[config.mk]
export PLATFORM = asap7
export DESIGN_NAME = bch_serial_parity_encoder
export DESIGN_NICKNAME = d
export VERILOG_FILES = /design/src/rtl/bch_serial_parity_encoder.sv
export SDC_FILE = /design/constraint.sdc
export NUM_CORES = 1
export LEC_CHECK = 0
export ABC_AREA = 1
export BUFFER_PORTS_ARGS = -buffer_cell BUFx2_ASAP7_75t_R
export CAP_MARGIN = 20
export CORE_MARGIN = 0.75
export CORE_UTILIZATION = 44
export CORNER = BC
export CTS_BUF_LIST = BUFx4_ASAP7_75t_R BUFx8_ASAP7_75t_R
export DETAILED_ROUTE_END_ITERATION = 12
export GPL_TIMING_DRIVEN = 0
export PLACE_DENSITY = 0.67
export SLEW_MARGIN = 30
export SYNTH_ARGS = -nofsm -noshare
export SYNTH_HDL_FRONTEND = slang
export SYNTH_SLANG_ARGS = --single-unit
[constraint.sdc]
# times in ps, capacitances in fF
create_clock -name iClock -period 300 [get_ports iClock]
set_input_delay 60 -clock iClock [delete_from_list [all_inputs] [get_ports iClock]]
set_output_delay 60 -clock iClock [all_outputs]
set_load 1 [all_outputs]
[src/rtl/bch_serial_parity_encoder.sv]
// Systematic serial BCH encoder: passes message bits straight through while folding them into the
// parity LFSR, then shifts the parity out MSB first and rearms for the next codeword.
module bch_serial_parity_encoder #(
    parameter int unsigned MessageLength = 4096,
    parameter int unsigned ParityLength  = 168,
    // Default generator; instantiate with the released t=12 GF(2^14) polynomial for production.
    parameter logic [ParityLength-1:0] GenPoly =
        ParityLength'(168'h4B_1D3C_97A2_E60F_58C4_B31A_7D92_0E6F_C85B_27D1_3A95)
) (
    input  logic iClock,
    input  logic iReset,
    input  logic iMessageBit,
    input  logic iMessageValid,
    output logic oMessageReady,
    output logic oCodeBit,
    output logic oCodeValid,
    input  logic iCodeReady,
    output logic oCodeLast,
    output logic oBusy
);

    localparam int unsigned CountWidth = 14;
    localparam logic [CountWidth-1:0] MsgLastCount = CountWidth'(MessageLength - 1);
    localparam logic [CountWidth-1:0] ParLastCount = CountWidth'(ParityLength - 1);

    typedef enum logic {
        ST_MSG,
        ST_PARITY
    } state_e;

    state_e                  state_q, state_d;
    logic [CountWidth-1:0]   count_q, count_d;
    logic [ParityLength-1:0] parity_q, parity_d;
    logic                    fb;

    always_ff @(posedge iClock) begin
        if (iReset) begin
            state_q  <= ST_MSG;
            count_q  <= '0;
            parity_q <= '0;
        end else begin
            state_q  <= state_d;
            count_q  <= count_d;
            parity_q <= parity_d;
        end
    end

    // Next-state and handshake logic; reset forces every output low.
    always_comb begin
        state_d       = state_q;
        count_d       = count_q;
        parity_d      = parity_q;
        oMessageReady = 1'b0;
        oCodeBit      = 1'b0;
        oCodeValid    = 1'b0;
        oCodeLast     = 1'b0;
        fb            = iMessageBit ^ parity_q[ParityLength-1];

        unique case (state_q)
            ST_MSG: begin
                oMessageReady = iCodeReady;
                oCodeBit      = iMessageBit;
                oCodeValid    = iMessageValid;
                if (iMessageValid && iCodeReady) begin
                    parity_d    = (parity_q << 1) ^ (GenPoly & {ParityLength{fb}});
                    parity_d[0] = fb;
                    if (count_q == MsgLastCount) begin
                        state_d = ST_PARITY;
                        count_d = '0;
                    end else begin
                        count_d = count_q + CountWidth'(1);
                    end
                end
            end
            ST_PARITY: begin
                oCodeValid = 1'b1;
                oCodeBit   = parity_q[ParityLength-1];
                oCodeLast  = (count_q == ParLastCount);
                if (iCodeReady) begin
                    // Shifting out leaves the register all-zero after the last bit.
                    parity_d = parity_q << 1;
                    if (count_q == ParLastCount) begin
                        state_d = ST_MSG;
                        count_d = '0;
                    end else begin
                        count_d = count_q + CountWidth'(1);
                    end
                end
            end
            default: begin
                state_d = ST_MSG;
            end
        endcase

        oBusy = (count_q != '0) || (state_q == ST_PARITY);

        if (iReset) begin
            oMessageReady = 1'b0;
            oCodeBit      = 1'b0;
            oCodeValid    = 1'b0;
            oCodeLast     = 1'b0;
            oBusy         = 1'b0;
        end
    end

endmodule

# [Yosys cells after proc, flatten, opt, wreduce, memory -nomap -nowiden]
# Cells that the tools add are included.
[word_totals] ff_bits=183 out_inout_bits=5 input_bits=5
[classes] bitwise_logic=3 reduce_logical=4 add_sub_neg=1 eq_ne=4 mux=22
[op_table] op="168-bit two-way mux" n=2
[op_table] op="168-bit case mux with 2 select lines" n=1
[op_table] op="168-bit by 167-bit XOR with 168-bit output" n=1
[op_table] op="14-bit two-way mux" n=4
[op_table] op="14-bit case mux with 2 select lines" n=1
[op_table] op="14-bit by 1-bit adder with 14-bit output (second input constant)" n=1
[op_table] op="14-bit by 12-bit equality test with 1-bit output (second input constant)" n=1
[op_table] op="14-bit by 8-bit equality test with 1-bit output (second input constant)" n=1
[op_table] op="14-bit nonzero test" n=1
[op_table] op="1-bit two-way mux" n=11
[op_table] op="1-bit case mux with 2 select lines" n=3
[op_table] op="2-bit inequality test (second input constant)" n=2
[op_table] op="2-bit AND reduction" n=1
[op_table] op="1-bit logical AND" n=1
[op_table] op="1-bit logical OR" n=1
[op_table] op="1-bit inverter" n=1
[op_table] op="1-bit XOR" n=1

# [Longest topological paths before layout]
# Gate-level depths: netlist of run 1.
[logic_depth] depth_word=4 ltp_mapped=9

# [Worst setup path before layout of run 1]
# OpenSTA, ideal clock, no wires.
[synth_timing] path_type="register to register" start="register count_q[0]" end="register count_q[13]" t_required_ps=284.6 stages_incl_launch_ff=9 t_arrival_ps=170.7 synth_period_minus_slack_ps=186.1 setup_slack_ps=113.9 path_buffers=0 setup_ps=15.4 path_cell_list="DFFHQNx1 > NOR2x2 > NAND2x2 > NOR2x2 > NAND2x2 > NOR2x2 > NAND2x2 > NOR2x2 > NOR2x2"
[synth_via] elab_chain_cells=4 elab_cells_between_ends=8 classes_between="1 x add/sub; 2 x eq/ne; 5 x mux"
[synth_lines] item="start: declaration" line_no="32" text="logic [CountWidth-1:0] count_q, count_d;"
[synth_lines] item="start signal: assignment" line_no="43" text="count_q <= count_d;"
[synth_lines] item="14-bit by 1-bit adder with 14-bit output, or another cell as far along" line_no="71, 86"
[synth_lines] item="14-bit two-way mux, on equally long branches" line_no="82, 67"
[synth_lines] item="14-bit two-way mux, on equally long branches" line_no="79, 64"
[synth_lines] item="14-bit case mux with 2 select lines *" line_no="59" text="unique case (state_q)"
# Mark *: on every way between the ends. The rest lies on a longest branch, timed or not. The select of a mux whose other input is x is not followed.
# A chain may end at the register's enable or synchronous reset.

# [Worst setup path in the final report of run 1]
[layout_timing] start="register count_q[12]" end="output port oBusy"
[layout_via] elab_chain_cells=3
[layout_lines] item="14-bit nonzero test" line_no="95" text="oBusy = (count_q != '0) || (state_q == ST_PARITY);"
[layout_lines] item="1-bit logical OR" line_no="95"
[layout_lines] item="1-bit two-way mux" line_no="97" text="if (iReset) begin"
[layout_lines] item="end: declaration" line_no="19" text="output logic oBusy"
# No other way between the ends.

==> impl_metrics.tcl, run 1 <==
set metrics [dict create \
    status "completed" \
    vdd_drop_max_v 0.00427 \
    final_common_cell "DFFHQNx1" \
    hp-class "in2reg" \
    start_util_pct 44.6 \
    cts_setup_buffers 0 \
    hold_path_depth 3 \
    grt_pass1_vias 6279 \
    area_growth_pct 7.23 \
    worstMarginPinSlew_ps 45.0 \
    die_area_um2 319 \
    hold_slack_ps 26.2 \
    num_rows 60 \
    clock_path_buffers 2 \
    num-nets-final 806 \
    power_density_nw_per_um2 16100 \
    drt_iter0_drc 108 \
    grt_use_total_pct 6.57 \
    cts_buffers 17 \
    drive_above_1_share_pct 26.8 \
    synthCells 773 \
    cts_tree "built" \
    coreArea_um2 264 \
    crit_arrival_ps 203 \
    remaining_drc_errors 0 \
    avgRoutedWirePerCell_um 1.74 \
    reg2regPathDepth 8 \
    min_period_over_period_pct 87.6 \
    drv_cap 0 \
    finClkSkew_ps 4.59 \
    place_congestion 0.514 \
    clk_latency_ps 59 \
    startpoint_type "flop" \
    cts-root-buf "BUFx4" \
    synth_cell_types 29 \
    fin_crit_ps 263 \
    synthFlopType "DFFHQNx1" \
    crit_required_ps 240 \
    combPwrFrac_pct 17.4 \
    cts_resized 0 \
    layout_common_cells "DFFHQNx1, AO21x1, AOI21x1, XOR2x2, BUFx2" \
    die_height_um 17.9 \
    ys.warnings.count 1 \
    max-slew-margin-rel_pct 85.9 \
    grt_pass1_wl_um 2850 \
    die_x_um 17.9 \
    rsz0062_at_grt "false" \
    seq_area_um2 53.4 \
    antenna_cells 0 \
    synth-seq-cells 183 \
    viasPerCell 6.78 \
    syn_avg_cell_area_um2 0.152 \
    seqPwrFrac_pct 51.2 \
    ctsHoldBuffers 0 \
    ioPinCount 10 \
    critical_path_class "reg2out" \
    multi_input_area_um2 57.3 \
    syn-cell-area_um2 118 \
    crit_path_end_kind "output pin" \
    slew_violations 0 \
    switching_share_pct 27.9 \
    max_freq_mhz 3810 \
    grt_max_degree 17 \
    internal_power_mw 1.46 \
    numClockSinks 183 \
    ant_nets 0 \
    portBuffers 9 \
    finalSetupViolCount 0 \
    yosysSeqAreaShare_pct 45.3 \
    nFillCells 1286 \
    worstPathMaxFanout 4 \
    wirelength_um 1620 \
    overflow 0 \
    clock_power_share_pct 31.4 \
    clk_pin_slew_ps 16 \
    synthArstFlopShare_pct 0 \
    leakage_nw 72.2 \
    tns_ps 0 \
    hold_viol 0 \
    dr.pass1.iters 4 \
    syn-num-nets 778 \
    post-dp-hpwl_um 1060 \
    vias 6326 \
    switchingPower_uw 568 \
    htree_num_levels 4 \
]
[logic make-up after synthesis]
kind of cell	after synthesis	synth area share, %
AOI/OAI and AO/OA	352	30.6
xor gates and xnor gates	85	11.6
DFF	183	45.3
buffers and inverters	80	5.98
and+or+nand+nor	73	6.49
[worst max-delay path: stages, from the launching register on]
cell	delay (ps)
DFFHQNx1	51
NAND2x1	18
NOR3x1	18
AND5x1	31
NOR2x1	8
BUFx2	16
[stage by stage]
step	instances	worst slack [ps]	power (mW)	utilization, %	area (µm²)
after floorplan	773	114	1.40	-	118
after CTS	933	34.3	2.05	47.8	126
after global placement	902	75.7	1.42	46.1	122
after detailed placement	902	75.6	1.43	46.1	122
final	933	37.2	2.03	47.8	126
after global routing	933	28.5	2.09	47.8	126
[power groups by stage]
| stage | clock, mW | combinational, mW | sequential [mW] |
|---|---|---|---|
| final | 0.638 | 0.355 | 1.04 |
| after global placement | 0 | 0.354 | 1.07 |
| after floorplan | 0 | 0.330 | 1.07 |
| after detailed placement | 0 | 0.355 | 1.07 |
| after global routing | 0.672 | 0.371 | 1.04 |
| after CTS | 0.648 | 0.357 | 1.04 |
[registers in the layout, summed over array words and instances, names as in the netlist]
signal	cells
parity_q	168
count_q	14
state_q	1
[path summary, 6_finish.rpt]
check,from,to,slack (ps)
worst max-delay path,count_q[12],oBusy,37
worst min-delay path,iCodeReady,state_q,26
worst max register to register,count_q[0],count_q[13],103
worst min register to register,parity_q[140],parity_q[141],32
[layout make-up]
class	instances	area share, %
inverter	13	0.566
buffer	67	5.01
tap	120	2.77
clock inverter	14	1.15
clock buffer	17	2.30
sequential	183	42.3
multi-input combinational	510	45.4
timing repair buffer	9	0.520
[cell usage after synthesis (5+ instances only)]
library cell,number,area [µm²]
AND2x2,5,0.437
AND3x1,9,0.787
AO21x1,172,15.0
AOI21x1,172,20.1
BUFx2,30,2.19
BUFx3,19,1.66
BUFx4f,13,1.52
DFFHQNx1,183,53.4
INVx1,10,0.437
NAND2x1,18,1.57
NAND2x2,5,0.729
NOR2x1,19,1.66
NOR2x2,6,0.875
XOR2x2,85,13.6
[metal layers]
layer | GRT usage [%] | routed length [µm]
M3 | 12.4 | 775
M4 | 1.27 | 48
M5 | 1.86 | 27
M6 | 0 | 0
M7 | 0 | 0
M2 | 16.7 | 770
Note: power is estimated with default switching activity, not from simulation.
==> inputs of run 2 (changes only) <==
CORE_ASPECT_RATIO = 0.8   (was unset)
PLACE_DENSITY = 0.66   (was 0.67)
==> impl_metrics.tcl, run 2 (synthesis gave the netlist of run 1 again) <==
set metrics [dict create \
    vdd_drop_max_v 0.00434 \
    m3_length_um 727 \
    overflow 0 \
    max_flop_register "parity_q" \
    viasPerCell 6.98 \
    portBuffers 9 \
    worst_path_largest_cell_delay_ps 51 \
    layout_common_cells "DFFHQNx1, AO21x1, AOI21x1, XOR2x2, BUFx2" \
    hp-class "in2reg" \
    worstMarginPinSlew_ps 45.9 \
    rsz0062_at_grt "false" \
    post-dp-hpwl_um 1070 \
    cp_slowest_cell "DFFHQNx1" \
    finalSetupViolCount 0 \
    dr.pass1.iters 4 \
    max-slew-margin-rel_pct 85.6 \
    max_freq_mhz 3780 \
    cts_buffers 17 \
    area_growth_pct 8.30 \
    worstPathMaxFanout 4 \
    wirelength_um 1640 \
    drv_cap 0 \
    wl_m2_um 828 \
    drive_above_1_share_pct 26.9 \
    drt_iter0_drc 180 \
    numClockSinks 183 \
    crit_path_end_kind "output pin" \
    coreArea_um2 261 \
    crit_cells 5 \
    clk_latency_ps 62 \
    antenna_cells 0 \
    vias 6420 \
    utilization_pct 48.8 \
    grt_max_degree 19 \
    dp_cells 888 \
    ioPinCount 10 \
    leakage_nw 72.6 \
    finClkSkew_ps 5.34 \
    ctsHoldBuffers 0 \
    num-nets-final 806 \
    htree_num_levels 4 \
    routed-wl-m4_um 64 \
    num_rows 53 \
    final_common_cell "DFFHQNx1" \
    nFillCells 1220 \
    die_height_um 16.1 \
    critical_path_class "reg2out" \
    remaining_drc_errors 0 \
    largest_reg_flops 168 \
    start_util_pct 45.1 \
    grt_pass1_wl_um 2800 \
    fin_cells 920 \
    ant_nets 0 \
    slew_violations 0 \
    tns_ps 0 \
    crit_buf_inv 1 \
    die_x_um 19.8 \
    grt_pass1_vias 5931 \
    cts-root-buf "BUFx4" \
    clk_pin_slew_ps 17 \
    fin_crit_ps 265 \
    avgRoutedWirePerCell_um 1.78 \
    path_cells "NAND2x1, NOR3x1, AND5x1, NOR2x1, BUFx2" \
    hold_viol 0 \
    startpoint_type "flop" \
    place_congestion 0.525 \
    crit_arrival_ps 205 \
    reg.largest.list "parity_q (168), count_q (14), state_q (1)" \
    cts_resized 0 \
    cts_tree "built" \
    clock_path_buffers 2 \
    cts_setup_buffers 0 \
    reg2regPathDepth 8 \
    die_area_um2 319 \
    path_delay_family "simple AND/OR/NAND/NOR gates" \
    status "completed" \
    grt_use_total_pct 6.62 \
    crit_required_ps 240 \
    power_density_nw_per_um2 16300 \
    min_period_over_period_pct 88.2 \
    hold_path_depth 3 \
]
run 2: layer usage:
layer | track usage, % | up-vias | part of all wire, %
M6 | 0 | 0 | 0
M4 | 1.74 | 18 | 3.9
M1 | - | 2679 | -
M5 | 1.73 | 0 | 1.3
M2 | 17.8 | 3567 | 50
M7 | 0 | - | 0
M3 | 11.4 | 156 | 44
run 2: path summary, 6_finish.rpt:
kind	start	to	slack (ps)
worst max-delay path	count_q[12]	oBusy	35
worst min-delay path	iCodeReady	state_q	26
worst max register to register	count_q[0]	count_q[13]	104
worst min register to register	parity_q[51]	parity_q[52]	30
run 2: worst reg2reg max path: cells and delay by family, from the launching register on:
| family | cells | stage delay (ps) |
|---|---|---|
| simple gates | 8 | 137 |
| flops | 1 | 51 |
run 2: power breakdown:
group	switching, mW	internal, mW	total [mW]
clock	0.394	0.294	0.687
sequential	0.0450	0.995	1.04
combinational	0.165	0.189	0.354
run 2: final cells by class:
cell class	count	area (µm²)	area share (%)
buffer	67	6.33	4.96
clock buffer	17	2.90	2.28
clock inverter	15	3.12	2.45
inverter	13	0.714	0.560
multi-input combinational	510	57.3	45.0
sequential	183	53.4	41.8
tap	106	3.09	2.42
timing repair buffer	9	0.656	0.515
run 2: metrics by stage:
stage / power [mW] / instance area [µm²] / hold WS, ps / worst slack [ps]
finish: 2.08 / 128 / 26.0 / 35.4
global route: 2.14 / 128 / 22.3 / 23.4
CTS: 2.10 / 128 / 22.9 / 32.4
detailed placement: 1.43 / 121 / 35.2 / 74.1
global placement: 1.43 / 121 / 34.8 / 74.3
floorplan: 1.40 / 118 / 34.3 / 114
==> inputs of run 3 (changes only) <==
ABC_AREA = unset   (was 1)
==> impl_metrics.tcl, run 3 <==
set metrics [dict create \
    ctsHoldBuffers 0 \
    fin_crit_ps 272 \
    critical_path_class "reg2out" \
    viasPerCell 7.00 \
    layout_common_cells "DFFHQNx1, NAND2x1, OA211x2, INVx1, XNOR2x1" \
    yosysMostFrequentCell "DFFHQNx1" \
    drt_iter0_drc 203 \
    clk_pin_slew_ps 16 \
    synth_common_cells "DFFHQNx1, NAND2x1, OA211x2, INVx1, XNOR2x1" \
    crit_path_end_kind "output pin" \
    htree_num_levels 4 \
    yosys.area.top_type "DFFHQNx1" \
    numClockSinks 183 \
    syn-num-nets 819 \
    die_height_um 16.3 \
    synthFlopType "DFFHQNx1" \
    synth_top_area_share_pct 44.3 \
    reg.largest.list "parity_q (168), count_q (14), state_q (1)" \
    dpl_cell_area_um2 124 \
    power_density_nw_per_um2 16100 \
    switchingPower_uw 547 \
    num-nets-final 847 \
    num_rows 54 \
    finalSetupViolCount 0 \
    worstPathMaxFanout 7 \
    clk_latency_ps 61 \
    vias 6738 \
    die_area_um2 326 \
    grt_pass1_vias 6182 \
    rsz0062_at_grt "false" \
    max_flop_register "parity_q" \
    grt_max_degree 17 \
    ys.warnings.count 1 \
    cts_resized 0 \
    clock_power_share_pct 32.0 \
    startpoint_type "flop" \
    portBuffers 9 \
    synthArstFlopShare_pct 0 \
    min_period_over_period_pct 90.6 \
    area_growth_pct 6.78 \
    seqPwrFrac_pct 50.6 \
    switching_share_pct 26.5 \
    postLayoutCellArea_um2 129 \
    combPwrFrac_pct 17.4 \
    finClkSkew_ps 4.62 \
    remaining_drc_errors 0 \
    leakage_nw 84.0 \
    synth_area_leaders "DFFHQNx1, OA211x2, NAND2x1" \
    synth-seq-cells 183 \
    ioPinCount 10 \
    grt_use_total_pct 7.14 \
    synthCells 814 \
    max-slew-margin-rel_pct 79.8 \
    synth_cell_types 33 \
    multi_input_area_um2 56.8 \
    seq_area_um2 53.4 \
    avgRoutedWirePerCell_um 1.92 \
    yosysSeqAreaShare_pct 44.3 \
    drv_cap 0 \
    grt_pass1_wl_um 3020 \
    cts_tree "built" \
    drive_above_1_share_pct 38.7 \
    slew_violations 0 \
    wirelength_um 1850 \
    internal_power_mw 1.52 \
    die_x_um 20.0 \
    hp-class "in2reg" \
    syn_avg_cell_area_um2 0.148 \
    place_congestion 0.525 \
    crit_arrival_ps 212 \
    coreArea_um2 269 \
    cts_buffers 17 \
    vdd_drop_max_v 0.00433 \
    tns_ps 0 \
    antenna_cells 0 \
    post-dp-hpwl_um 1160 \
    worstMarginPinSlew_ps 64.7 \
    largest_reg_flops 168 \
    crit_required_ps 240 \
    ant_nets 0 \
    clock_path_buffers 2 \
    nFillCells 1261 \
    cts_setup_buffers 0 \
    max_freq_mhz 3680 \
    cts-root-buf "BUFx4" \
    status "completed" \
    dr.pass1.iters 4 \
    final_common_cell "DFFHQNx1" \
    syn-cell-area_um2 120 \
    start_util_pct 44.7 \
    overflow 0 \
    hold_viol 0 \
]
-- run 3: changes by cell type after synthesis, sizes merged, moves of 5 or more --
cell	delta
AND4	+5
AO21	-168
AOI21	-171
INV	+53
NAND2	+149
NOR2	-22
OA211	+171
OR3	+5
OR4	+8
XNOR2	+87
XOR2	-85
-- run 3: power by group through the flow --
stage                     sequential, mW  combinational (mW)  clock [mW]
after floorplan                     1.07               0.330           0
after global placement              1.08               0.359           0
after detailed placement            1.08               0.360           0
after CTS                           1.05               0.362       0.669
after global routing                1.05               0.377       0.696
final                               1.05               0.360       0.661
-- run 3: cell families (layout without fill, tap and decap cells) --
logic type | count (synthesis) | in the layout | share of synthesized area, %
XOR/XNOR | 87 | 87 | 12.3
AND/OR/NAND/NOR | 213 | 213 | 15.8
flip-flops | 183 | 183 | 44.3
buffers and inverters | 137 | 178 | 8.57
AO/OA/AOI/OAI | 194 | 194 | 19.0
-- run 3: layout make-up --
| cell class | instances | area share [%] |
|---|---|---|
| clock buffers | 21 | 2.69 |
| multi-input cells | 494 | 44.1 |
| repair buffers | 9 | 0.510 |
| inverters | 66 | 2.29 |
| well taps | 108 | 2.45 |
| plain buffers | 71 | 5.74 |
| clock inverters | 11 | 0.703 |
| flip-flops and latches | 183 | 41.5 |
-- run 3: stage by stage --
| stage | instances | setup slack (ps) | hold slack, ps | util (%) | total power, mW |
|---|---|---|---|---|---|
| 5_1_grt | 963 | 20.0 | 21.5 | 47.8 | 2.12 |
| 4_1_cts | 963 | 24.8 | 22.7 | 47.8 | 2.08 |
| 3_5_place_dp | 931 | 52.0 | 41.9 | 46.2 | 1.44 |
| 3_3_place_gp | 931 | 51.7 | 41.9 | 46.2 | 1.44 |
| 6_report | 963 | 28.1 | 25.6 | 47.8 | 2.07 |
| 2_1_floorplan | 814 | 103 | 39.6 | - | 1.40 |
-- run 3: layer usage --
| layer | routed length, µm | track usage (%) | part of all wire (%) | vias up |
|---|---|---|---|---|
| M1 | - | - | - | 2696 |
| M2 | 874 | 18.3 | 47 | 3784 |
| M3 | 847 | 12.9 | 46 | 235 |
| M4 | 98 | 2.28 | 5.3 | 23 |
| M5 | 25 | 1.56 | 1.4 | 0 |
| M6 | 0 | 0 | 0 | 0 |
| M7 | 0 | 0 | 0 | - |
-- run 3: final timing paths --
check	slack, ps	start	end	cells after the start
worst max register to register	110	parity_q[167]	parity_q[57]	6
worst min register to register	43	count_q[11]	count_q[11]	1
worst min-delay path	26	iReset	count_q[13]	3
worst max-delay path	28	count_q[4]	oCodeLast	6
-- run 3: worst max-delay path, stage by stage (launching register included) --
cell      delay, ps
DFFHQNx1         40
BUFx6f           16
AND5x1           31
NAND2x1          13
OR4x1            27
INVx1             9
BUFx2            14
